===== src/rtl/grn_sim_ctrl.sv =====
// Run controller for a dual-copy gene regulatory network simulator: steps a
// tortoise/hare pair until they meet, then measures the attractor period.
module grn_sim_ctrl #(
  parameter int N         = 8,
  parameter int CNT_W     = 16,
  parameter int MAX_STEPS = 1000
) (
  input  logic             clk,
  input  logic             rst,
  input  logic             start,
  input  logic             abort,
  input  logic [N-1:0]     cfg_init,
  input  logic [N-1:0]     s0_vec,
  input  logic [N-1:0]     s1_vec,
  output logic             reset_nos,
  output logic             start_s0,
  output logic             start_s1,
  output logic [N-1:0]     init_state,
  output logic             busy,
  output logic             res_valid,
  input  logic             res_ready,
  output logic [CNT_W-1:0] res_steps,
  output logic [CNT_W-1:0] res_period,
  output logic             res_timeout,
  output logic [2:0]       state_dbg
);

  typedef enum logic [2:0] {
    IDLE   = 3'd0,
    LOAD   = 3'd1,
    RUN    = 3'd2,
    PERIOD = 3'd3,
    DONE   = 3'd4
  } state_t;

  localparam logic [CNT_W-1:0] MAX_CNT = CNT_W'(MAX_STEPS);
  localparam logic [CNT_W-1:0] ONE     = CNT_W'(1);

  state_t           state, state_nxt;
  logic [CNT_W-1:0] step_cnt, step_nxt;
  logic [CNT_W-1:0] per_cnt, per_nxt;
  logic [N-1:0]     init_nxt;
  logic [CNT_W-1:0] res_steps_nxt, res_period_nxt;
  logic             res_timeout_nxt;
  logic             vec_eq, meet, peq;

  // Tortoise only moves on alternate strobes, so the copies can only be
  // compared meaningfully after an even, non-zero number of hare steps.
  assign vec_eq = (s0_vec == s1_vec);
  assign meet   = (step_cnt != '0) && !step_cnt[0] && vec_eq;
  assign peq    = (per_cnt != '0) && vec_eq;

  // Result handshake: res_valid is high only in DONE; the result transfers on
  // the cycle res_valid && res_ready, and res_* / init_state stay frozen until then.
  assign res_valid = (state == DONE);
  assign busy      = (state != IDLE);
  assign state_dbg = state;

  always_ff @(posedge clk) begin
    if (rst) begin
      state       <= IDLE;
      step_cnt    <= '0;
      per_cnt     <= '0;
      init_state  <= '0;
      res_steps   <= '0;
      res_period  <= '0;
      res_timeout <= 1'b0;
    end else begin
      state       <= state_nxt;
      step_cnt    <= step_nxt;
      per_cnt     <= per_nxt;
      init_state  <= init_nxt;
      res_steps   <= res_steps_nxt;
      res_period  <= res_period_nxt;
      res_timeout <= res_timeout_nxt;
    end
  end

  always_comb begin
    state_nxt       = state;
    step_nxt        = step_cnt;
    per_nxt         = per_cnt;
    init_nxt        = init_state;
    res_steps_nxt   = res_steps;
    res_period_nxt  = res_period;
    res_timeout_nxt = res_timeout;
    reset_nos       = 1'b0;
    start_s0        = 1'b0;
    start_s1        = 1'b0;
    // Strobes are suppressed while rst is high; the register block ignores
    // the next-state values in that cycle anyway.
    if (!rst) begin
      case (state)
        IDLE: begin
          if (start) begin
            init_nxt  = cfg_init;
            step_nxt  = '0;
            per_nxt   = '0;
            state_nxt = LOAD;
          end
        end
        LOAD: begin
          if (abort) begin
            state_nxt = IDLE;
          end else begin
            reset_nos = 1'b1;
            state_nxt = RUN;
          end
        end
        RUN: begin
          if (abort) begin
            state_nxt = IDLE;
          end else if (meet) begin
            res_steps_nxt = step_cnt;
            per_nxt       = '0;
            state_nxt     = PERIOD;
          end else if (step_cnt >= MAX_CNT) begin
            res_steps_nxt   = step_cnt;
            res_period_nxt  = '0;
            res_timeout_nxt = 1'b1;
            state_nxt       = DONE;
          end else begin
            start_s0 = 1'b1;
            start_s1 = 1'b1;
            step_nxt = step_cnt + ONE;
          end
        end
        PERIOD: begin
          if (abort) begin
            state_nxt = IDLE;
          end else if (peq) begin
            res_period_nxt  = per_cnt;
            res_timeout_nxt = 1'b0;
            state_nxt       = DONE;
          end else if (per_cnt >= MAX_CNT) begin
            res_period_nxt  = '0;
            res_timeout_nxt = 1'b1;
            state_nxt       = DONE;
          end else begin
            start_s1 = 1'b1;
            per_nxt  = per_cnt + ONE;
          end
        end
        DONE: begin
          if (res_ready) state_nxt = IDLE;
        end
        default: state_nxt = IDLE;
      endcase
    end
  end

endmodule

===== config.mk =====
export PLATFORM = ihp-sg13g2
export DESIGN_NAME = grn_sim_ctrl
export DESIGN_NICKNAME = d
export VERILOG_FILES = /design/src/rtl/grn_sim_ctrl.sv
export SDC_FILE = /design/constraint.sdc
export NUM_CORES = 1
export LEC_CHECK = 0
export BUFFER_PORTS_ARGS = -buffer_cell sg13g2_buf_2
export CAP_MARGIN = 30
export CORE_UTILIZATION = 51
export DETAILED_ROUTE_END_ITERATION = 16
export HOLD_SLACK_MARGIN = 0.15
export PLACE_DENSITY = 0.9
export SETUP_SLACK_MARGIN = 0.02
export SLEW_MARGIN = 5
export SYNTH_ARGS = -nofsm -noshare
export SYNTH_HDL_FRONTEND = slang
export SYNTH_SLANG_ARGS = --single-unit

===== constraint.sdc =====
create_clock -name clk -period 1.4 [get_ports clk]
set_clock_uncertainty 0.1 [all_clocks]
set_input_delay 0.07 -clock clk [delete_from_list [all_inputs] [get_ports clk]]
set_output_delay 0.07 -clock clk [all_outputs]
set_load 0.05 [all_outputs]

# Yosys cells after proc, flatten, opt, wreduce, memory -nomap -nowiden
# Cells that the tools add are included.
[word_totals]
word_cells = 98
register_bits = 76
inputBits = 29
[op_classes]
n_lt_le_gt_ge = 2
eq_ne = 18
n_reduce_logical = 18
add_sub_neg = 2
bitwise_logic = 1
n_mux = 50
[op_table]
columns = ["op", "n"]
rows = [
  ["$mux W16", 17],
  ["$pmux W16 S2", 2],
  ["$pmux W16 S3", 1],
  ["$add A16 B1 Y16 const B", 2],
  ["$ge A16 B10 Y1 const B", 2],
  ["$reduce_bool A16 Y1", 2],
  ["$mux W3", 8],
  ["$mux W1", 18],
  ["$ne A2 B2 Y1 const B", 9],
  ["$pmux W3 S5", 1],
  ["$eq A8 B8 Y1", 1],
  ["$ne A4 B4 Y1 const B", 2],
  ["$reduce_and A7 Y1", 1],
  ["$eq A3 B2 Y1 const B", 2],
  ["$reduce_and A6 Y1", 1],
  ["$reduce_bool A2 Y1", 3],
  ["$reduce_bool A3 Y1", 2],
  ["$reduce_and A5 Y1", 1],
  ["$pmux W1 S2", 2],
  ["$reduce_and A4 Y1", 1],
  ["$eq A3 B1 Y1 const B", 1],
  ["$eq A3 B3 Y1 const B", 1],
  ["$logic_and A1 B1 Y1", 3],
  ["$logic_not A3 Y1", 1],
  ["7 further kinds", 7],
]

# Depth between registers and ports, before layout
# Gate-level depths: netlist of the first run.
[logic_depth]
ltp_word = 7
depth_mapped = 10

# Worst setup path after synthesis of the first run
# No wires, ideal clock.
[synth_path]
path_kind = "reg-to-output"
from = "register state[2], in the netlist state_dbg[2]"
to = "output start_s0"
required_ns = 1.230
t_arrival_ns = 1.458
stages_incl_launch_ff = 6
slack_ns = -0.228
cell_sequence = "dfrbpq_1 -> buf_1 -> or2_1 -> nor2_1 -> nand2_1 -> nor4_1"
[synth_via]
elab_chain_len = 3
[synth_lines]
columns = ["item", "line_no", "rtl"]
rows = [
  ["start: declaration", "39", "state_t state, state_nxt;"],
  ["start signal: assignment", "69", "state <= state_nxt;"],
  ["$eq A3 B2 Y1", "93", "case (state)"],
  ["$mux W1", "93", ""],
  ["$mux W1", "92", "if (!rst) begin"],
  ["end: declaration", "16", "output logic start_s0,"],
]
# No other way between the ends.

# Worst setup path in the final report of the first run
[layout_path]
from = "register step_cnt[12]"
to = "register step_cnt[0]"
[layout_via]
elab_chain_len = 5
[layout_lines]
columns = ["item", "line_no", "rtl"]
rows = [
  ["start: declaration", "40", "logic [CNT_W-1:0] step_cnt, step_nxt;"],
  ["start signal: assignment", "70", "step_cnt <= step_nxt;"],
  ["branches (longest 4 deep; another with $ge A16 B10 Y1)", "n/a", ""],
  ["$reduce_and A5 Y1 (no source line) *", "n/a", ""],
]
# Mark *: on every way between the ends.
# A chain may end at the register's enable or synchronous reset.

==> impl_metrics.py, run 1 <==
metrics = {
    "floorplan": {
        "core_sq_mm": 0.0141,
        "initial_utilization": 0.527,
        "rows": 31,
        "tap_cells": 0,
        "die_w_microns": 156,
        "ios": 78,
        "fp.dieH_microns": 156,
        "dieArea_sq_mm": 0.0243,
    },
    "finish": {
        "mostFrequentLayoutCells": "buf_1 (91), buf_2 (87), tiehi (76)",
        "drive_above_1_share": 0.272,
        "multi_input_area_sq_mm": 0.00339,
        "regArea_sq_mm": 0.00374,
        "final_common_cell": "buf_1",
        "diodes": 0,
        "finalNonFillerCells": 705,
        "finalNetCount": 721,
        "nFillCells": 514,
        "area_growth_pct": 40.6,
    },
    "power": {
        "p_per_area_mw_per_mm2": 479,
        "p_switching_uw": 906,
        "total_power_uw": 5010,
        "p_comb_frac": 0.087,
        "leakage_uw": 0.327,
        "power_frac_clock": 0.317,
        "intPower_uw": 4100,
        "seq_power_share": 0.596,
        "p_sw_frac": 0.181,
        "ir_drop_v": 0.00961,
    },
    "critical_path": {
        "critPathCaptureType": "flop",
        "arrival_ns": 1.94,
        "crit_type": "reg2reg",
        "cp_slowest_cell": "nor4_2",
        "cpMostUsedCell": "buf_1",
        "crit_required_ns": 1.52,
        "critPathLaunchType": "flop",
        "cp_max_fo": 2,
        "critical_path.max_stage_delay_ns": 0.21,
        "worstPathCellList": "nor4_2 > nand3b_1 > buf_1 > buf_1 > buf_1 > or2_1 > buf_1 > buf_1 > buf_1 > nor4_2 > nor4_1 > a21o_1",
    },
    "routing": {
        "wl_per_cell_microns": 28.0,
        "drt-vias-per-instance": 6.16,
        "drc": 0,
        "drt_first_pass_iters": 5,
        "ant_nets": 0,
        "drt_wl_total_microns": 19700,
        "vias": 4342,
        "drtIter0Drc": 450,
    },
    "clock_tree": {
        "h-tree-depth": 4,
        "cts_sinks": 76,
        "cts_root_buf": "buf_4",
        "clk_latency_ns": 0.34,
        "clockBufferDepth": 2,
        "cts_made_buffers": 17,
        "cts.clk_slew.worst_paths_ns": 0.04,
        "tritoncts": "built",
    },
    "yosys": {
        "synth_area_leaders": "dfrbpq_1 (50%), mux2_1 (7.8%), and2_1 (4.1%), a21oi_1 (3.5%), nor2b_1 (3.0%)",
        "syn_area_sq_mm": 0.00744,
        "syn_area_per_cell_sq_um": 17.7,
        "syn_inst": 421,
        "ys_types": 32,
        "synth_top_area_share": 0.500,
        "ys_ff_latch": 76,
        "yosysSeqAreaShare": 0.500,
        "synth_area_leader_cell": "dfrbpq_1",
        "yosys_warnings": 1,
    },
    "global_routing": {
        "top_usage_layer": "Metal2",
        "antenna_found_initial": 0,
        "grt_max_degree": 17,
        "gr-usage-metal4": 0.0150,
        "grt_pass1_wl_microns": 28300,
        "grt_remaining_overflow": 0,
        "track_usage": 0.104,
        "grtUsagemetal3": 0.141,
        "grt_pass1_vias": 4087,
        "use_metal2": 0.278,
    },
    "sta": {
        "period_minus_slack_ns": 1.82,
        "tightest_slew_ns": 0.331,
        "max_freq_ghz": 0.550,
        "rsz0062_at_grt": "true",
        "hold_violations": 0,
        "drv_fanout": 1,
        "finalCritPeriodShare": 1.30,
        "maxSlewHeadroom": 0.868,
        "tns_ns": -19.75,
        "setup_viol": 66,
        "fin_ws_ns": -0.419,
        "maxSlewViolCount": 0,
    },
    "place": {
        "portBuffers": 77,
        "dp.cells": 625,
        "dpl.hpwl_microns": 11700,
        "place_congestion": 0.572,
        "pre_cts_slack_ns": -0.197,
    },
    "worst_hold_path": {
        "hold_path_class": "in2reg",
    },
    "flow_run": {
        "maxCapViolCount": 0,
    },
    "outcome": {
        "outcome": "complete, but fails checks",
        "violations": "max-fanout violations, negative setup slack",
    },
}
-- per-layer routing --
layer	vias to the layer above	wire, microns	share of wire
Metal1	1978	-	-
Metal2	1988	9980	0.51
Metal3	357	7160	0.36
Metal4	19	2500	0.13
Metal5	-	83	0.0042
-- registers in the layout, indices dropped and copies added (netlist names) --
name,count
per_cnt,16
res_period,16
res_steps,16
step_cnt,16
init_state,8
state_dbg,3
res_timeout,1
-- critical path, delay by kind of cell (launching register included) --
family / cells / cell delay, ns
AO/OA/AOI/OAI: 1 / 0.13
buffers and inverters: 6 / 0.54
flip-flops: 1 / 0.19
AND/OR/NAND/NOR: 5 / 0.76
-- cell families after synthesis --
group / share of synthesized area
AND/OR/NAND/NOR: 0.252
flip-flops: 0.500
other: 0.000976
XOR/XNOR: 0.0273
buffers and inverters: 0.0685
multiplexers: 0.0780
AO/OA/AOI/OAI: 0.0727
-- power groups by stage --
| stage | logic, uW | clock network (uW) | registers (uW) |
|---|---|---|---|
| 4_1_cts | 399 | 1590 | 2980 |
| 5_1_grt | 463 | 1700 | 2980 |
| 2_1_floorplan | 179 | 0 | 3050 |
| 6_report | 437 | 1590 | 2990 |
| 3_3_place_gp | 330 | 0 | 3010 |
| 3_5_place_dp | 342 | 0 | 3010 |
-- synth_stat cells --
| cell type | n |
|---|---|
| dfrbpq_1 | 76 |
| tiehi | 1 |
| xnor2_1 | 2 |
| a21o_1 | 12 |
| or2_1 | 4 |
| buf_4 | 2 |
| buf_2 | 3 |
| buf_8 | 6 |
| o21ai_1 | 7 |
| and2_1 | 34 |
| buf_1 | 14 |
| nand3_1 | 16 |
| xor2_1 | 12 |
| nor2_1 | 26 |
| a221oi_1 | 2 |
| nand2_2 | 2 |
| nor2b_2 | 11 |
| nor2b_1 | 25 |
| nor4_2 | 7 |
| nand4_1 | 11 |
| nand3b_1 | 3 |
| mux2_1 | 32 |
| nand2_1 | 28 |
| and4_1 | 1 |
| buf_16 | 2 |
| a21oi_1 | 29 |
| inv_1 | 22 |
| a22oi_1 | 3 |
| nand2b_1 | 5 |
| nor3_2 | 1 |
| nor4_1 | 10 |
| nor3_1 | 12 |
-- what timing repair did --
item | CTS | global route
pin swaps | 24 | 22
hold endpoints to repair | 47 | 0
resized for setup | 48 | 27
setup buffers | 38 | 14
hold buffers | 13 | 0
setup endpoints to repair | 59 | 68
-- cell type report --
type / count / share of cell area
clock inverters: 4 / 0.00208
clock buffers: 28 / 0.0451
multi-input cells: 295 / 0.325
repair buffers: 204 / 0.206
flip-flops and latches: 76 / 0.357
tie cells: 76 / 0.0528
inverters: 22 / 0.0120
-- through the flow --
step | cell area, sq um | utilization | hold slack, ns
after floorplan | 8020 | - | 0.0758
after global placement | 9020 | 0.639 | 0.142
after detailed placement | 9020 | 0.639 | 0.151
after CTS | 10200 | 0.723 | 0.169
after global routing | 10500 | 0.741 | 0.167
final | 10500 | 0.741 | 0.190
-- worst paths after layout --
check                                   from            end  slack, ns  cells after the start
worst max-delay path            step_cnt[12]    step_cnt[0]      -0.42                     12
worst min-delay path             cfg_init[2]  init_state[2]       0.19                      4
worst max register to register  step_cnt[12]    step_cnt[0]      -0.42                     12
worst min register to register   per_cnt[14]    per_cnt[14]       0.21                      1
(Power assumes the default switching activity.)
==> run 2, diff against run 1 <==
==> constraint.sdc (replaced) <==
create_clock -name clk -period 1.4 [get_ports clk]
set_clock_uncertainty 0.1 [all_clocks]
set_input_delay 0.28 -clock clk [delete_from_list [all_inputs] [get_ports clk]]
set_output_delay 0.28 -clock clk [all_outputs]
set_load 0.05 [all_outputs]
==> impl_metrics.py, run 2 (synthesis gave the netlist of run 1 again) <==
metrics = {
    "floorplan": {
        "die_w_microns": 156,
        "core_sq_mm": 0.0141,
        "ios": 78,
        "rows": 31,
        "tap_cells": 0,
        "dieArea_sq_mm": 0.0243,
        "initial_utilization": 0.527,
        "fp.dieH_microns": 156,
    },
    "flow_run": {
        "maxCapViolCount": 0,
    },
    "sta": {
        "tightest_slew_ns": 0.284,
        "tns_ns": -21.81,
        "max_freq_ghz": 0.495,
        "setup_viol": 69,
        "drv_fanout": 1,
        "fin_ws_ns": -0.618,
        "period_minus_slack_ns": 2.02,
        "hold_violations": 0,
        "finalCritPeriodShare": 1.44,
        "rsz0062_at_grt": "true",
        "maxSlewHeadroom": 0.887,
        "maxSlewViolCount": 0,
    },
    "critical_path": {
        "critPathCaptureType": "output port",
        "cp_max_fo": 3,
        "crit_type": "reg2out",
        "arrival_ns": 1.64,
        "crit_required_ns": 1.02,
        "critPathLaunchType": "flop",
    },
    "power": {
        "p_sw_frac": 0.192,
        "leakage_uw": 0.312,
        "p_comb_frac": 0.101,
        "seq_power_share": 0.581,
        "ir_drop_v": 0.00744,
        "intPower_uw": 4150,
        "power_frac_clock": 0.318,
        "p_per_area_mw_per_mm2": 478,
        "p_switching_uw": 985,
    },
    "worst_hold_path": {
        "hold_path_class": "in2reg",
    },
    "clock_tree": {
        "clockBufferDepth": 2,
        "tritoncts": "built",
        "h-tree-depth": 4,
        "clk_latency_ns": 0.34,
        "cts_sinks": 76,
        "cts_root_buf": "buf_4",
        "cts_made_buffers": 17,
        "cts.clk_slew.worst_paths_ns": 0.04,
    },
    "routing": {
        "vias": 4635,
        "route.metal3.wl_microns": 7800,
        "drc": 0,
        "ant_nets": 0,
        "metal4_length_microns": 3650,
        "drt_wl_total_microns": 22800,
        "drt-vias-per-instance": 6.36,
        "drt_first_pass_iters": 5,
        "wl_per_cell_microns": 31.2,
        "metal2_length_microns": 11200,
        "drtIter0Drc": 494,
    },
    "place": {
        "place_congestion": 0.564,
        "dpl.hpwl_microns": 11400,
        "dp.cells": 649,
        "portBuffers": 77,
    },
    "finish": {
        "final_common_cell": "buf_2",
        "mostFrequentLayoutCells": "buf_2 (98), buf_1 (97), tiehi (76)",
        "drive_above_1_share": 0.305,
        "finalNetCount": 745,
        "area_growth_pct": 44.4,
        "diodes": 0,
        "finalNonFillerCells": 729,
    },
    "global_routing": {
        "grt_max_degree": 17,
        "grt_pass1_wl_microns": 29500,
        "antenna_found_initial": 0,
        "track_usage": 0.109,
        "grt_pass1_vias": 4215,
        "grt_remaining_overflow": 0,
    },
    "outcome": {
        "violations": "max-fanout violations, negative setup slack",
        "outcome": "complete, but fails checks",
    },
}
-- run 2: changes by cell type in the layout (fill, tap and decap cells not counted), sizes merged --
cell / change
buf: +24
-- run 2: area by class of cell --
cell class,instances,area (sq um)
Multi-Input combinational cell,295,3420
Fill cell,513,3370
Clock inverter,4,21.8
Clock buffer,28,472
Inverter,22,131
Tie cell,76,552
Sequential cell,76,3750
Timing Repair Buffer,228,2400
-- run 2: through the flow --
stage	setup slack [ns]	hold slack, ns	total power, uW	util	instance area [sq um]
after CTS	-0.549	0.151	5000	0.734	10400
after detailed placement	-0.324	0.183	3370	0.651	9200
after global placement	-0.266	0.183	3350	0.651	9200
after floorplan	-0.196	0.164	3230	-	8050
final	-0.618	0.178	5140	0.761	10700
after global routing	-0.684	0.161	5260	0.761	10700
-- run 2: metal layers --
metal / part of all wire / global-route usage / vias up
Metal2: 0.49 / 0.295 / 2178
Metal5: 0.0035 / 0 / -
Metal4: 0.16 / 0.0194 / 17
Metal3: 0.34 / 0.141 / 427
Metal1: - / - / 2013
-- run 2: final timing paths --
check                                     end     startpoint  depth (start not counted)  slack [ns]
worst min-delay path              res_timeout            rst                          3        0.18
worst min register to register  init_state[3]  init_state[3]                          2        0.21
worst max register to register  res_steps[10]   step_cnt[10]                         12       -0.49
worst max-delay path                 start_s1   step_cnt[10]                          8       -0.62
-- run 2: power groups by stage --
stage          registers [uW]  clock network, uW  logic [uW]
6_report                 2980               1630         518
5_1_grt                  2980               1730         546
4_1_cts                  2980               1590         426
3_5_place_dp             3010                  0         354
3_3_place_gp             3010                  0         342
2_1_floorplan            3050                  0         183
-- run 2: timing repair --
item	4_1_cts	5_1_grt
setup buffers	25	22
endpoints found under the hold margin	11	0
endpoints found under the setup margin	63	70
pin swaps	17	47
hold buffers	13	0
gates resized for setup	60	50
-- run 2: worst max-delay path, stage by stage (launching register included) --
cell and delay [ns]:
dfrbpq_2 0.19, nor4_2 0.18, nand3b_1 0.13, buf_4 0.11
nor4_2 0.20, o21ai_1 0.13, a21o_1 0.16, nor2_2 0.09
buf_8 0.11
==> run 3, diff against run 2 <==
ABC_CLOCK_PERIOD_IN_PS = 1900   (was not set)
CORE_UTILIZATION = 57   (was 51)
PLACE_DENSITY = 0.95   (was 0.9)
clock period = 1.9 ns   (was 1.4 ns; I/O delays follow)
==> impl_metrics.py, run 3 (synthesis gave the netlist of run 1 again) <==
metrics = {
    "outcome": {
        "outcome": "complete, but fails checks",
        "violations": "max-fanout violations, negative setup slack",
    },
    "routing": {
        "ant_nets": 0,
        "vias": 3711,
        "drtIter0Drc": 390,
        "drc": 0,
        "drt_wl_total_microns": 16600,
        "drt-vias-per-instance": 5.98,
        "drt_first_pass_iters": 4,
        "wl_per_cell_microns": 26.7,
    },
    "global_routing": {
        "grt_max_degree": 17,
        "grtUsagemetal3": 0.137,
        "grt_pass1_vias": 3658,
        "top_usage_layer": "Metal2",
        "grt_remaining_overflow": 0,
        "use_metal2": 0.277,
        "track_usage": 0.102,
        "antenna_found_initial": 0,
        "gr-usage-metal4": 0.0124,
        "grt_pass1_wl_microns": 25300,
    },
    "critical_path": {
        "rr_worst_depth": 10,
        "cp_max_fo": 3,
        "crit_cells": 7,
        "path_buf_inv": 1,
        "cp_slowest_cell": "nor4_2",
        "crit_type": "reg2out",
        "crit_required_ns": 1.42,
        "critPathCaptureType": "output port",
        "critPathLaunchType": "flop",
        "critical_path.max_stage_delay_ns": 0.22,
        "arrival_ns": 1.56,
        "crit_family": "simple AND/OR/NAND/NOR gates",
        "worstPathCellList": "nor4_2 > nand2_2 > nor3_2 > o21ai_1 > a21o_1 > nor2_2 > buf_8",
    },
    "finish": {
        "area_growth_pct": 26.0,
        "drive_above_1_share": 0.235,
        "finalNetCount": 648,
        "diodes": 0,
        "final_common_cell": "buf_2",
        "mostFrequentLayoutCells": "buf_2 (82), tiehi (76), dfrbpq_1 (67)",
    },
    "place": {
        "dpl.hpwl_microns": 11000,
        "place_congestion": 0.599,
        "portBuffers": 77,
    },
    "floorplan": {
        "ios": 78,
        "tap_cells": 0,
        "core_sq_mm": 0.0125,
        "rows": 29,
        "initial_utilization": 0.597,
        "die_w_microns": 149,
        "fp.dieH_microns": 149,
        "dieArea_sq_mm": 0.0223,
    },
    "clock_tree": {
        "clk_latency_ns": 0.34,
        "h-tree-depth": 4,
        "cts_sinks": 76,
        "cts.clk_slew.worst_paths_ns": 0.03,
        "clockBufferDepth": 2,
        "cts_made_buffers": 17,
        "tritoncts": "built",
        "cts_root_buf": "buf_4",
    },
    "sta": {
        "hold_violations": 0,
        "fin_hold_ws_ns": 0.194,
        "tns_ns": -0.214,
        "setup_viol": 2,
        "finalCritPeriodShare": 1.07,
        "drv_fanout": 1,
        "tightest_slew_ns": 0.370,
        "maxSlewHeadroom": 0.852,
        "period_minus_slack_ns": 2.04,
        "fin_ws_ns": -0.135,
        "maxSlewViolCount": 0,
        "max_freq_ghz": 0.491,
        "rsz0062_at_grt": "true",
    },
    "worst_hold_path": {
        "hold_path_class": "reg2reg",
        "min_path_cells": 1,
    },
    "flow_run": {
        "maxCapViolCount": 0,
    },
    "power": {
        "ir_drop_v": 0.00550,
        "leakage_uw": 0.268,
        "p_per_area_mw_per_mm2": 376,
    },
}
[run 3: changes by cell type in the layout (fill, tap and decap cells not counted), moves of 5 or more]
| cell | previous run | this run |
|---|---|---|
| buf_1 | 97 | 34 |
| buf_8 | 41 | 21 |
| buf_2 | 98 | 82 |
| a21oi_1 | 18 | 29 |
| a21oi_2 | 11 | 0 |
| nor2_1 | 16 | 23 |
| nor2_2 | 10 | 3 |
| buf_4 | 7 | 2 |
[run 3: area by class of cell]
cell class | instances | area, sq um
Inverter | 22 | 120
Fill cell | 476 | 3100
Clock buffer | 17 | 392
Multi-Input combinational cell | 295 | 3280
Clock inverter | 4 | 21.8
Timing Repair Buffer | 131 | 1270
Tie cell | 76 | 552
Sequential cell | 76 | 3740
[run 3: power breakdown]
| group | internal [uW] | switching (uW) |
|---|---|---|
| combinational | 90.0 | 176 |
| sequential | 2190 | 9.81 |
| clock | 641 | 420 |
| total | 2920 | 605 |
[run 3: worst paths after layout]
| path | end | slack (ns) | startpoint |
|---|---|---|---|
| max | start_s1 | -0.14 | per_cnt[15] |
| min | per_cnt[14] | 0.19 | per_cnt[14] |
| max reg2reg | res_steps[0] | 0.16 | step_cnt[12] |
| min reg2reg | per_cnt[14] | 0.19 | per_cnt[14] |
[run 3: through the flow]
stage / power [uW] / utilization / cells / worst slack [ns] / cell area, sq um
finish: 3530 / 0.752 / 621 / -0.135 / 9370
global route: 3620 / 0.752 / 621 / -0.227 / 9370
detailed placement: 2450 / 0.690 / 579 / -0.0100 / 8600
CTS: 3520 / 0.746 / 618 / -0.0793 / 9310
floorplan: 2380 / - / 496 / 0.129 / 8000
global placement: 2440 / 0.690 / 579 / 0.0578 / 8600
[run 3: timing repair]
| item | CTS | global route |
|---|---|---|
| pin swaps | 8 | 8 |
| setup endpoints to repair | 2 | 21 |
| setup buffers | 9 | 3 |
| endpoints found under the hold margin | 9 | 0 |
| hold buffers | 9 | 0 |
| resized for setup | 14 | 9 |
[run 3: metal layers]
| layer | up-vias | part of all wire | wire [microns] |
|---|---|---|---|
| Metal3 | 238 | 0.38 | 6250 |
| Metal4 | 4 | 0.091 | 1510 |
| Metal5 | - | 0.00048 | 8 |
| Metal1 | 1804 | - | - |
| Metal2 | 1665 | 0.53 | 8800 |
